This design was run with modified .lib files in place of the original ASAP7 PDK's. Gate delays, capacitances and power were changed (see the excerpt below), so these are not the results of the original ASAP7. The PDK's .lef, .gds and wire RC files are unchanged.

<file path="src/rtl/capture_wr_ctrl.sv">
// Capture-side DDR write controller: buffers pixel words with per-frame slot addresses
// and drains them to the DDR write port over valid/ready, reporting per-frame completion.
module capture_wr_ctrl #(
   parameter int          FIFO_DEPTH   = 16,
   parameter int          FRAME_WORDS  = 38400,
   parameter int          ADDR_STEP    = 4,
   parameter logic [24:0] FRAME_STRIDE = 25'h25800
) (
   input  logic          p_clk,
   input  logic          rst,
   input  logic [127:0]  p_data,
   input  logic          data_valid,
   input  logic          frame_done,
   input  logic [2:0]    frame_slot,
   input  logic          hold,
   output logic          mem_wr_valid,
   output logic [24:0]   mem_wr_addr,
   output logic [127:0]  mem_wr_data,
   input  logic          mem_wr_ready,
   output logic          frame_wr_done,
   output logic [15:0]   frame_words,
   output logic          overflow,
   output logic          overrun,
   output logic          done_err
);

   localparam int PTR_W = $clog2(FIFO_DEPTH);
   localparam int CNT_W = PTR_W + 1;

   typedef struct packed {
      logic [24:0]  addr;
      logic [127:0] data;
   } entry_t;

   entry_t             mem [FIFO_DEPTH];
   entry_t             head;
   logic [PTR_W-1:0]   wr_ptr, rd_ptr;
   logic [CNT_W-1:0]   occ, occ_next;
   logic [CNT_W-1:0]   countdown;
   logic [24:0]        last_addr, base_addr, push_addr;
   logic [15:0]        word_cnt;
   logic               armed, pending;
   logic               accept, pop, push, full, at_limit;

   assign accept    = data_valid & ~hold;
   assign full      = (occ == CNT_W'(FIFO_DEPTH));
   assign at_limit  = (word_cnt == 16'(FRAME_WORDS));
   assign pop       = mem_wr_valid & mem_wr_ready;
   // A full FIFO still takes a word when the head leaves in the same cycle.
   assign push      = accept & ~at_limit & (~full | pop);

   assign base_addr = FRAME_STRIDE * 25'(frame_slot);
   assign push_addr = armed ? base_addr : last_addr + 25'(ADDR_STEP);

   // NOTE: every signal assigned in always_comb gets a default first, so no latch is inferred.
   always_comb begin
      occ_next = occ;
      case ({push, pop})
         2'b10:   occ_next = occ + 1'b1;
         2'b01:   occ_next = occ - 1'b1;
         default: occ_next = occ;
      endcase
   end

   // NOTE: the storage array is deliberately not reset; occupancy alone decides what is visible.
   always_ff @(posedge p_clk) begin
      if (push) mem[wr_ptr] <= '{addr: push_addr, data: p_data};
   end

   // NOTE: non-blocking assignments for all state; the later assignment wins, so frame_done re-arms
   // even when the same cycle's push cleared armed.
   always_ff @(posedge p_clk) begin
      if (rst) begin
         wr_ptr      <= '0;
         rd_ptr      <= '0;
         occ         <= '0;
         armed       <= 1'b1;
         last_addr   <= '0;
         word_cnt    <= '0;
         frame_words <= '0;
         pending     <= 1'b0;
         countdown   <= '0;
         overflow    <= 1'b0;
         overrun     <= 1'b0;
         done_err    <= 1'b0;
      end else begin
         occ <= occ_next;
         if (pop) rd_ptr <= rd_ptr + 1'b1;
         if (push) begin
            wr_ptr    <= wr_ptr + 1'b1;
            last_addr <= push_addr;
            armed     <= 1'b0;
         end
         if (accept & at_limit)                 overrun  <= 1'b1;
         if (accept & ~at_limit & full & ~pop)  overflow <= 1'b1;

         if (frame_done) begin
            // A word arriving with frame_done belongs to the ending frame.
            frame_words <= word_cnt + 16'(push);
            word_cnt    <= '0;
            armed       <= 1'b1;
            countdown   <= occ_next;
            pending     <= 1'b1;
            if (pending) done_err <= 1'b1;
         end else begin
            if (push) word_cnt <= word_cnt + 1'b1;
            if (pending) begin
               if (countdown == '0)  pending   <= 1'b0;
               else if (pop)         countdown <= countdown - 1'b1;
            end
         end
      end
   end

   assign head          = mem[rd_ptr];
   assign mem_wr_valid  = (occ != '0);
   assign mem_wr_addr   = mem_wr_valid ? head.addr : '0;
   assign mem_wr_data   = mem_wr_valid ? head.data : '0;
   assign frame_wr_done = pending & (countdown == '0);

endmodule

</file>
<file path="config.mk">
export PLATFORM = asap7
export DESIGN_NAME = capture_wr_ctrl
export DESIGN_NICKNAME = d
export VERILOG_FILES = /design/src/rtl/capture_wr_ctrl.sv
export SDC_FILE = /design/constraint.sdc
export NUM_CORES = 2
export LEC_CHECK = 0
export BUFFER_PORTS_ARGS = -buffer_cell BUFx2_ASAP7_75t_R
export CORE_UTILIZATION = 55
export CORNER = TC
export CTS_CLUSTER_DIAMETER = 20
export DETAILED_ROUTE_END_ITERATION = 12
export GPL_TIMING_DRIVEN = 0
export PLACE_DENSITY = 0.82
export SYNTH_ARGS = -nofsm -noshare
export SYNTH_HDL_FRONTEND = slang
export SYNTH_SLANG_ARGS = --single-unit
export TC_NLDM_LIB_FILES = /design/modified/asap7sc7p5t_AO_RVT_TT_nldm_211120.lib /design/modified/asap7sc7p5t_INVBUF_RVT_TT_nldm_220122.lib /design/modified/asap7sc7p5t_OA_RVT_TT_nldm_211120.lib /design/modified/asap7sc7p5t_SIMPLE_RVT_TT_nldm_211120.lib /design/modified/asap7sc7p5t_SEQ_RVT_TT_nldm_220123.lib
</file>
<file path="constraint.sdc">
# times in ps, capacitances in fF
create_clock -name p_clk -period 650 [get_ports p_clk]
set_input_delay 65 -clock p_clk [delete_from_list [all_inputs] [get_ports p_clk]]
set_output_delay 65 -clock p_clk [all_outputs]
set_load 2 [all_outputs]
</file>
<file path="asap7_excerpts/config.mk">
# From asap7/config.mk (excerpt)
# The design's config.mk overrides what is set with ?=.
export DONT_USE_CELLS          = *x1p*_ASAP7* *xp*_ASAP7*
export DONT_USE_CELLS          += SDF* ICG*
export MIN_ROUTING_LAYER       ?= M2
export MIN_CLK_ROUTING_LAYER   ?= M4
export MAX_ROUTING_LAYER       ?= M7
</file>
<file path="asap7_excerpts/tech.lef">
# From asap7/lef/asap7_tech_1x_201209.lef (excerpt)
LAYER M1
  TYPE ROUTING ;
  DIRECTION VERTICAL ;
  PITCH 0.036 ;
  WIDTH 0.018 ;
END M1
LAYER M2
  TYPE ROUTING ;
  DIRECTION HORIZONTAL ;
  WIDTH 0.018 ;
  PITCH 0.045 0.036 ;
END M2
LAYER M3
  TYPE ROUTING ;
  DIRECTION VERTICAL ;
  PITCH 0.036 ;
  WIDTH 0.018 ;
END M3
LAYER M4
  TYPE ROUTING ;
  DIRECTION HORIZONTAL ;
  PITCH 0.048 ;
  WIDTH 0.024 ;
END M4
LAYER M5
  TYPE ROUTING ;
  DIRECTION VERTICAL ;
  PITCH 0.048 ;
  WIDTH 0.024 ;
END M5
LAYER M6
  TYPE ROUTING ;
  DIRECTION HORIZONTAL ;
  PITCH 0.064 ;
  WIDTH 0.032 ;
END M6
LAYER M7
  TYPE ROUTING ;
  DIRECTION VERTICAL ;
  PITCH 0.064 ;
  WIDTH 0.032 ;
  TYPE ROUTING ;
  DIRECTION VERTICAL ;
END M7
# From asap7/lef/asap7sc7p5t_28_R_1x_220121a.lef (excerpt)
SITE asap7sc7p5t
  CLASS CORE ;
  SIZE 0.054 BY 0.270 ;
END asap7sc7p5t
</file>
<file path="asap7_excerpts/setRC.tcl">
# From asap7/setRC.tcl (excerpt)
# kohm/um and fF/um, for estimates until the routed wires are extracted.
set_layer_rc -layer M2 -resistance 4.62311E-02 -capacitance 1.84542E-01
set_layer_rc -layer M3 -resistance 3.63251E-02 -capacitance 1.53955E-01
set_layer_rc -layer M4 -resistance 2.03083E-02 -capacitance 1.89434E-01
set_layer_rc -layer M5 -resistance 1.93005E-02 -capacitance 1.71593E-01
set_layer_rc -layer M6 -resistance 1.18619E-02 -capacitance 1.76146E-01
set_layer_rc -layer M7 -resistance 1.25311E-02 -capacitance 1.47030E-01
set_wire_rc -signal -resistance 3.23151E-02 -capacitance 1.73323E-01
set_wire_rc -clock -resistance 5.13971E-02 -capacitance 1.44549E-01
</file>
<file path="asap7_excerpts/modified/cells.lib">
/* Modified .lib (not the original ASAP7 values) */
/* An excerpt, not the whole library; the values are the modified ones that the flow read. It holds,
   for a selection of cell families, the type with the most total area after synthesis. It also
   covers part of the worst setup path after synthesis. Some of that path's arcs have their delay
   table, with only the index points near the path's slews and loads. Further tables are examples,
   with their first few index points only. Units and nominal conditions, the same in each file, are
   given once. Everything else is left out. */
/* /design/modified/asap7sc7p5t_AO_RVT_TT_nldm_211120.lib (modified) */
library (asap7sc7p5t_AO_RVT_TT_nldm_211120) {
  delay_model : table_lookup;
  capacitive_load_unit (1,ff);
  leakage_power_unit : "1pW";
  time_unit : "1ps";
  voltage_unit : "1V";
  input_threshold_pct_fall : 50;
  input_threshold_pct_rise : 50;
  nom_voltage : 0.7;
  output_threshold_pct_fall : 50;
  output_threshold_pct_rise : 50;
  slew_lower_threshold_pct_fall : 10;
  slew_lower_threshold_pct_rise : 10;
  slew_upper_threshold_pct_fall : 90;
  slew_upper_threshold_pct_rise : 90;
  lu_table_template (delay_template_7x7_x1) {
    variable_1 : input_net_transition;
    variable_2 : total_output_net_capacitance;
  }
  power_lut_template (power_template_7x7_x1) {
    variable_1 : input_transition_time;
    variable_2 : total_output_net_capacitance;
  }
  cell (AO21x1_ASAP7_75t_R) {
    area : 0.08748;
    leakage_power () {
      value : 71.5865;
    }
    pin (Y) {
      direction : output;
      function : "(A1 * A2) + (B)";
      timing () {
        related_pin : "A1";
        timing_sense : positive_unate;
        timing_type : combinational;
        cell_rise (delay_template_7x7_x1) {
          index_1 ("5, 10");
          index_2 ("0.72, 1.44, 2.88");
          values ( \
            "12.6214, 15.0986, 19.6001", \
            "13.46, 15.9361, 20.4334" \
          );
        }
      }
      internal_power () {
        related_pin : "B";
        when : "(!A1 * !A2)";
        rise_power (power_template_7x7_x1) {
          index_1 ("5, 10, 20");
          index_2 ("0.72, 1.44");
          values ( \
            "0.0707504, 0.0735882", \
            "0.0678384, 0.0705159", \
            "0.0649852, 0.0672418" \
          );
        }
      }
    }
    pin (A1) {
      direction : input;
      capacitance : 0.522663;
    }
    pin (A2) {
      direction : input;
      capacitance : 0.535819;
    }
    pin (B) {
      direction : input;
      capacitance : 0.536493;
    }
  }
}
/* /design/modified/asap7sc7p5t_INVBUF_RVT_TT_nldm_220122.lib (modified) */
library (asap7sc7p5t_INVBUF_RVT_TT_nldm_211120) {
  lu_table_template (delay_template_7x7_x1) {
    variable_1 : input_net_transition;
    variable_2 : total_output_net_capacitance;
  }
  cell (BUFx2_ASAP7_75t_R) {
    area : 0.0729;
    leakage_power () {
      value : 69.5773;
    }
    pin (Y) {
      direction : output;
      function : "A";
      timing () {
        related_pin : "A";
        timing_sense : positive_unate;
        timing_type : combinational;
        cell_rise (delay_template_7x7_x1) {
          index_1 ("5, 10, 20, 40");
          index_2 ("1.44, 2.88, 5.76, 11.52");
          values ( \
            "10.969, 13.1166, 16.9866, 24.3955", \
            "12.1204, 14.2229, 18.1638, 25.5286", \
            "14.2129, 16.3296, 20.1825, 27.5455", \
            "17.6826, 19.8656, 23.7587, 31.1532" \
          );
        }
      }
    }
    pin (A) {
      direction : input;
      capacitance : 0.486194;
    }
  }
  cell (INVx1_ASAP7_75t_R) {
    area : 0.04374;
    leakage_power () {
      value : 39.9039;
    }
    pin (Y) {
      direction : output;
      function : "!A";
      timing () {
        related_pin : "A";
        timing_sense : negative_unate;
        timing_type : combinational;
        cell_rise (delay_template_7x7_x1) {
          index_1 ("5, 10");
          index_2 ("0.72, 1.44");
          values ( \
            "4.00615, 5.70792", \
            "5.04563, 6.73722" \
          );
        }
      }
    }
    pin (A) {
      direction : input;
      capacitance : 0.613729;
    }
  }
}
/* /design/modified/asap7sc7p5t_OA_RVT_TT_nldm_211120.lib (modified) */
library (asap7sc7p5t_OA_RVT_TT_nldm_211120) {
  lu_table_template (delay_template_7x7_x1) {
    variable_1 : input_net_transition;
    variable_2 : total_output_net_capacitance;
  }
  power_lut_template (power_template_7x7_x1) {
    variable_1 : input_transition_time;
    variable_2 : total_output_net_capacitance;
  }
  cell (OA211x2_ASAP7_75t_R) {
    area : 0.11664;
    leakage_power () {
      value : 125.172;
    }
    pin (Y) {
      direction : output;
      function : "(A1 * B * C) + (A2 * B * C)";
      internal_power () {
        related_pin : "C";
        when : "(!A1 * A2 * B)";
        rise_power (power_template_7x7_x1) {
          index_1 ("5, 10");
          index_2 ("1.44, 2.88, 5.76");
          values ( \
            "0.131365, 0.13568, 0.141193", \
            "0.129989, 0.134401, 0.140293" \
          );
        }
      }
    }
    pin (A1) {
      direction : input;
      capacitance : 0.600353;
    }
    pin (A2) {
      direction : input;
      capacitance : 0.635797;
    }
    pin (B) {
      direction : input;
      capacitance : 0.484389;
    }
    pin (C) {
      direction : input;
      capacitance : 0.497478;
    }
  }
  cell (OA21x2_ASAP7_75t_R) {
    area : 0.10206;
    pin (Y) {
      direction : output;
      function : "(A1 * B) + (A2 * B)";
      timing () {
        related_pin : "A1";
        timing_sense : positive_unate;
        timing_type : combinational;
        cell_fall (delay_template_7x7_x1) {
          index_1 ("5, 10");
          index_2 ("1.44, 2.88, 5.76");
          values ( \
            "17.8943, 20.5092, 24.8111", \
            "18.8376, 21.4452, 25.7536" \
          );
        }
      }
    }
    pin (A1) {
      direction : input;
      capacitance : 0.682261;
    }
    pin (A2) {
      direction : input;
      capacitance : 0.719416;
    }
    pin (B) {
      direction : input;
      capacitance : 0.704364;
    }
  }
}
/* /design/modified/asap7sc7p5t_SIMPLE_RVT_TT_nldm_211120.lib (modified) */
library (asap7sc7p5t_SIMPLE_RVT_TT_nldm_211120) {
  lu_table_template (delay_template_7x7_x1) {
    variable_1 : input_net_transition;
    variable_2 : total_output_net_capacitance;
  }
  cell (AND2x2_ASAP7_75t_R) {
    area : 0.08748;
    leakage_power () {
      value : 115.335;
    }
    pin (Y) {
      direction : output;
      function : "(A * B)";
      timing () {
        related_pin : "A";
        timing_sense : positive_unate;
        timing_type : combinational;
        cell_rise (delay_template_7x7_x1) {
          index_1 ("5, 10, 20");
          index_2 ("1.44, 2.88, 5.76");
          values ( \
            "11.1843, 13.2467, 16.8299", \
            "11.8815, 13.9376, 17.5346", \
            "13.2102, 15.2628, 18.8506" \
          );
        }
      }
    }
    pin (A) {
      direction : input;
      capacitance : 0.425327;
    }
    pin (B) {
      direction : input;
      capacitance : 0.463163;
    }
  }
  cell (FAx1_ASAP7_75t_R) {
    area : 0.20412;
    leakage_power () {
      value : 222.798;
    }
    pin (CON) {
      direction : output;
      function : "(!A * !B) + (!A * !CI) + (!B * !CI)";
      timing () {
        related_pin : "A";
        timing_sense : negative_unate;
        timing_type : combinational;
        cell_rise (delay_template_7x7_x1) {
          index_1 ("5, 10, 20");
          index_2 ("0.72, 1.44");
          values ( \
            "11.0747, 14.3234", \
            "11.9972, 15.2769", \
            "13.6479, 16.9235" \
          );
        }
      }
    }
    pin (SN) {
      direction : output;
      function : "(A * B * !CI) + (A * !B * CI) + (!A * B * CI) + (!A * !B * !CI)";
    }
    pin (A) {
      direction : input;
      capacitance : 2.06446;
    }
    pin (B) {
      direction : input;
      capacitance : 2.25628;
    }
    pin (CI) {
      direction : input;
      capacitance : 1.68874;
    }
  }
  cell (NAND2x1_ASAP7_75t_R) {
    area : 0.08748;
    leakage_power () {
      value : 83.0243;
    }
    pin (Y) {
      direction : output;
      function : "(!A) + (!B)";
      timing () {
        related_pin : "B";
        timing_sense : negative_unate;
        timing_type : combinational;
        cell_fall (delay_template_7x7_x1) {
          index_1 ("10, 20, 40, 80");
          index_2 ("0.72, 1.44");
          values ( \
            "4.31618, 5.44549", \
            "5.41437, 6.94766", \
            "6.83896, 8.95658", \
            "8.46998, 11.3356" \
          );
        }
      }
    }
    pin (A) {
      direction : input;
      capacitance : 0.891165;
    }
    pin (B) {
      direction : input;
      capacitance : 0.891298;
    }
  }
  cell (NOR2x1_ASAP7_75t_R) {
    area : 0.08748;
    leakage_power () {
      value : 57.444;
    }
    pin (Y) {
      direction : output;
      function : "(!A * !B)";
      timing () {
        related_pin : "A";
        timing_sense : negative_unate;
        timing_type : combinational;
        cell_rise (delay_template_7x7_x1) {
          index_1 ("5, 10, 20");
          index_2 ("0.72, 1.44, 2.88");
          values ( \
            "5.50771, 7.17269, 10.4527", \
            "6.40001, 8.07812, 11.3752", \
            "7.81672, 9.68403, 12.9988" \
          );
        }
      }
    }
    pin (A) {
      direction : input;
      capacitance : 0.86117;
    }
    pin (B) {
      direction : input;
      capacitance : 0.874775;
    }
  }
  cell (OR3x1_ASAP7_75t_R) {
    area : 0.08748;
    leakage_power () {
      value : 98.7865;
    }
    pin (Y) {
      direction : output;
      function : "(A) + (B) + (C)";
      timing () {
        related_pin : "C";
        timing_sense : positive_unate;
        timing_type : combinational;
        cell_fall (delay_template_7x7_x1) {
          index_1 ("5, 10");
          index_2 ("0.72, 1.44, 2.88");
          values ( \
            "16.7764, 18.9214, 22.4864", \
            "17.4444, 19.6025, 23.1726" \
          );
        }
      }
    }
    pin (A) {
      direction : input;
      capacitance : 0.526443;
    }
    pin (B) {
      direction : input;
      capacitance : 0.492225;
    }
    pin (C) {
      direction : input;
      capacitance : 0.49248;
    }
  }
  cell (XOR2x2_ASAP7_75t_R) {
    area : 0.16038;
    leakage_power () {
      value : 126.826;
    }
    pin (Y) {
      direction : output;
      function : "(A * !B) + (!A * B)";
      timing () {
        related_pin : "A";
        timing_sense : positive_unate;
        timing_type : combinational;
        when : "!B";
        cell_rise (delay_template_7x7_x1) {
          index_1 ("5, 10, 20");
          index_2 ("1.44, 2.88");
          values ( \
            "18.1419, 21.2187", \
            "19.0919, 22.1666", \
            "20.8535, 23.9139" \
          );
        }
      }
    }
    pin (A) {
      direction : input;
      capacitance : 1.07738;
    }
    pin (B) {
      direction : input;
      capacitance : 1.13728;
    }
  }
}
/* /design/modified/asap7sc7p5t_SEQ_RVT_TT_nldm_220123.lib (modified) */
library (asap7sc7p5t_SEQ_RVT_TT_nldm_220123) {
  lu_table_template (delay_template_7x7) {
    variable_1 : input_net_transition;
    variable_2 : total_output_net_capacitance;
  }
  power_lut_template (passive_power_template_7x1) {
    variable_1 : input_transition_time;
  }
  cell (DFFHQNx1_ASAP7_75t_R) {
    area : 0.2916;
    leakage_power () {
      value : 124.058;
    }
    pin (QN) {
      direction : output;
      function : "IQN";
      timing () {
        related_pin : "CLK";
        timing_sense : non_unate;
        timing_type : rising_edge;
        cell_rise (delay_template_7x7) {
          index_1 ("5, 10");
          index_2 ("0.72, 1.44");
          values ( \
            "27.1936, 30.0199", \
            "28.1946, 31.024" \
          );
        }
      }
    }
    pin (CLK) {
      direction : input;
      capacitance : 0.43201;
      internal_power () {
        when : "(!D * !QN)";
        fall_power (passive_power_template_7x1) {
          index_1 ("5, 10");
          values ( \
            "0.56236, 0.558997" \
          );
        }
      }
    }
    pin (D) {
      direction : input;
      capacitance : 0.508528;
    }
    ff (IQN,IQNN) {
      clocked_on : "CLK";
      next_state : "!D";
    }
  }
}
</file>
Results with the modified .lib:
# Use of the excerpt's cells after synthesis
[synth_cells_by_type]
columns = ["lib_cell", "count", "total_area_um2"]
rows = [
  ["DFFHQNx1", 2532, 738.331],
  ["AO21x1", 2508, 219.400],
  ["OA211x2", 1242, 144.867],
  ["NOR2x1", 1337, 116.961],
  ["AND2x2", 1218, 106.551],
  ["NAND2x1", 1179, 103.139],
  ["BUFx2", 1244, 90.688],
  ["INVx1", 1117, 48.858],
  ["OR3x1", 483, 42.253],
  ["OA21x2", 271, 27.658],
  ["XOR2x2", 17, 2.726],
  ["FAx1", 2, 0.408],
  ["other types (23)", 530, 55.156],
  ["all cells", 13680, 1696.995],
]

# Cell delays on the worst setup path before layout
# Ideal clock, no wire load.
[synth_launch]
path_kind = "reg2out"
launch_clock_arrival_ps = 0.0
[synth_path_arcs]
columns = ["lib_cell", "arc", "edges", "in_slew_ps", "fanout", "load_cap_fF", "arc_delay_ps", "t_out_ps"]
rows = [
  ["DFFHQNx1", "CLK -> QN", "rise -> rise", 0.0, 1, 0.49, 25.3, 25.3],
  ["BUFx2", "A -> Y", "rise -> rise", 9.1, 4, 1.94, 12.7, 37.9],
  ["BUFx2", "A -> Y", "rise -> rise", 8.2, 10, 4.99, 16.7, 54.6],
  ["BUFx2", "A -> Y", "rise -> rise", 16.4, 10, 4.86, 18.2, 72.9],
  ["BUFx2", "A -> Y", "rise -> rise", 16.1, 10, 8.90, 23.4, 96.3],
  ["NAND2x1", "B -> Y", "rise -> fall", 27.2, 1, 0.49, 5.4, 101.6],
  ["OA211x2", "C -> Y", "fall -> fall", 6.0, 1, 0.49, 26.0, 127.6],
  ["OR3x1", "C -> Y", "fall -> fall", 9.3, 1, 0.49, 16.6, 144.3],
  ["OA211x2", "C -> Y", "fall -> fall", 6.2, 1, 0.68, 26.5, 170.7],
  ["OA21x2", "A1 -> Y", "fall -> fall", 9.7, 1, 2.00, 19.8, 190.5],
]
[synth_path_end]
arrival_ps = 190.5
required_ps = 585.0
setup_slack_ps = 394.5

Results with the modified .lib:
==> reports/summary.txt <==
status -> complete, no violations
via total after detailed routing -> 131k
Worst Max-Slew Pin Slew -> 134 ps
Rows -> 205
Slew HR -> 58.0%
HP Class -> in -> reg
vias per cell -> 8.78
M3 global-route usage -> 35.3%
final hold viol count -> 0
Hold Path Origin -> p_data[116]
Synth async-reset ratio -> 0%
pre-CTS WS -> 279 ps
number of diodes -> 0
die area -> 0.00331 mm2
post-synth design cell area -> 0.00170 mm2
TritonCTS Sinks -> 2532
GRT M4 Usage -> 8.28%
type of origin of the critical path -> flop
post-synthesis cell count -> 13.7k
M2 Use GR -> 40.5%
most used cell, CP -> BUFx2
antenna viol nets, final -> 0
Clock Tree Buf Depth -> 4
1st-iter DRT viols -> 3155
Leak -> 1.20 uW
main flop type after synthesis -> DFFHQNx1
drt pass-1 iters -> 6
fmax -> 2180 MHz
HPWL after DPL -> 37400 um
setup slack, reg-to-reg -> 340 ps
Ports -> 311
Worst-path clk slew -> 18 ps
synthesis warning total -> 1
Hold Crit Endpoint -> mem[13][116]
clock latency on the worst-skew pair -> 82 ps
critical path type -> reg -> out
total power -> 13100 uW
total track usage -> 18.3%
WL/cell -> 3.53 um
total gr overflow -> 0
largest net degree at the start of global routing -> 25
TritonCTS clock tree -> done
period utilisation layout -> 70.7%
worst hold slack -> 13.9 ps
Nets -> 14.3k
FF-to-FF Start -> word_cnt[2]
Seq cells post-synth -> 2532
setup TNS -> 0 ps
first-pass GRT wire length -> 71900 um
core area -> 0.00307 mm2
Final WS setup -> 191 ps
CTS Buf Count -> 146
Residual DRC -> 0
root buffer cell -> BUFx16f
RD Place Congestion -> 0.664
Die Y -> 57.5 um
Total Routed Length -> 52500 um
Peak supply drop -> 3.87 mV
syn_nets -> 13.8k
crit path time final -> 459 ps
Slew Limit Fails -> 0
max_cap viols -> 0
vias in the first global route -> 110k
post-synthesis sequential area ratio -> 43.5%
Area growth syn-to-layout -> 7.07%
share of cells above drive strength 1 -> 32.8%
arrival time at the worst endpoint -> 394 ps
CP endpoint kind -> output pin
port bufs -> 305
R2R cell count -> 11
cell total after placement -> 14.6k
gr busiest metal -> M2
setup violators final -> 0
Starting Density -> 55.2%
RR Endpoint -> mem[11][121]
post-CTS sizing -> 0
Worst path slowest cell -> BUFx2
RSZ-0062 raised after global routing -> false
Cell variety after synth -> 35
worst hold stages -> 3
Critical Path RT -> 585 ps
mean post-synth cell area -> 0.124 um2
CP cell instances -> BUFx2 -> BUFx2 -> BUFx2 -> BUFx2 -> BUFx2 -> OA211x2 -> OR3x1 -> AND3x1 -> OA21x2 -> BUFx2
H-tree lvl count -> 4
Final Skew -> 12.4 ps
CP max stage delay -> 42 ps
Chip Width -> 57.5 um
pwr/cell area -> 7210 mW/mm2
Worst Path Max Fanout -> 10
Final Non-Filler Cells -> 14.9k
synth_stat cells (all sizes together) (44+ instances only):
cell type	n	area, um2
NAND2	1179	103
OR2	44	3.85
BUF	1266	92.9
OAI21	173	20.2
NOR2	1337	117
AND2	1220	107
AO21	2518	220
OA211	1242	145
AND3	195	17.1
DFFHQN	2532	738
OA21	271	27.7
OR3	483	42.3
INV	1117	48.9
state kept, by name (all words and copies together), names as in the netlist, named ones only:
signal       flops
armed            1
countdown        5
wr_ptr           4
last_addr       25
frame_words     16
done_err         1
word_cnt        16
rd_ptr           4
overrun          1
overflow         1
pending          1
occ              5
mem           2448
cells in the final DEF, fill, tap and decap left out, types with 3 or more instances in the layout:
cell type	n
AND2x2	1218
CKINVDCx6p67	3
OR3x1	483
OR4x1	17
AO21x1	2508
NAND2x1	1179
OR5x1	4
AO22x1	8
AOI21x1	4
XOR2x2	17
BUFx4f	33
NOR2x1	1337
BUFx2	1604
AO32x1	12
OAI21x1	173
INVx3	18
OR2x2	44
AO21x2	10
OA21x2	271
AOI211x1	5
INVx11	3
DFFHQNx1	2532
AND4x1	15
BUFx16f	17
BUFx24	139
INVx2	18
INVx1	1117
BUFx4	7
XNOR2x2	12
BUFx3	10
AND3x1	195
OA211x2	1242
critical path: cells and delay by family, from the launching register on:
family | cells | cell delay [ps]
AO/OA/AOI/OAI | 2 | 47
buffers and inverters | 6 | 166
flip-flops | 1 | 27
AND/OR/NAND/NOR | 2 | 28
layout make-up:
cell class	count	area, um2
clock buffers	211	71.7
multi-input cells	8765	817
clock inverters	48	5.82
inverters	1117	48.9
fillers	15500	1260
flip-flops and latches	2532	738
plain buffers	1266	92.9
well taps	617	18.0
repair buffers	337	24.6
what timing repair did:
action,CTS,global route
setup buffers,0,0
hold buffers,32,0
hold endpoints to repair,109,0
layer usage:
layer  routed length, um  vias up
M1                     -    46000
M2                 16200    70400
M3                 23600    12900
M4                 10000     1385
M5                  2620       85
M6                    70        4
M7                    19        -
worst max-delay path by stage:
| stage | endpoint | cells past startpoint | slack (ps) | start |
|---|---|---|---|---|
| floorplan | mem_wr_addr[0] | 9 | 394 | flop |
| global placement | mem_wr_addr[13] | 8 | 283 | flop |
| detailed placement | mem_wr_addr[13] | 8 | 279 | flop |
| CTS | mem_wr_addr[13] | 8 | 182 | flop |
| global route | mem_wr_addr[13] | 8 | 185 | flop |
| finish | mem_wr_addr[8] | 10 | 191 | flop |
per-stage QoR:
stage                     instance area, um2  utilization [%]
after floorplan                         1700                -
after CTS                               1820             59.1
after global placement                  1740             56.5
after detailed placement                1740             56.5
final                                   1820             59.1
after global routing                    1820             59.1
cells by family (layout without fill, tap and decap cells):
kind of cell               Yosys count  after routing  share of synthesized area [%]
and+or+nand+nor                   4498           4498                           23.2
AOI/OAI and AO/OA                 4236           4236                           24.6
DFF                               2532           2532                           43.5
buffers and inverters             2383           2979                           8.35
xor gates and xnor gates            29             29                          0.274
adders and majority gates            2              2                         0.0241
power by group:
group | switching, uW | leakage, uW | internal [uW] | total [uW]
registers | 219 | 0.298 | 5250 | 5470
clock network | 1620 | 0.0622 | 1780 | 3400
logic | 2530 | 0.836 | 1700 | 4230
Note: power is estimated with default switching activity, not from simulation.
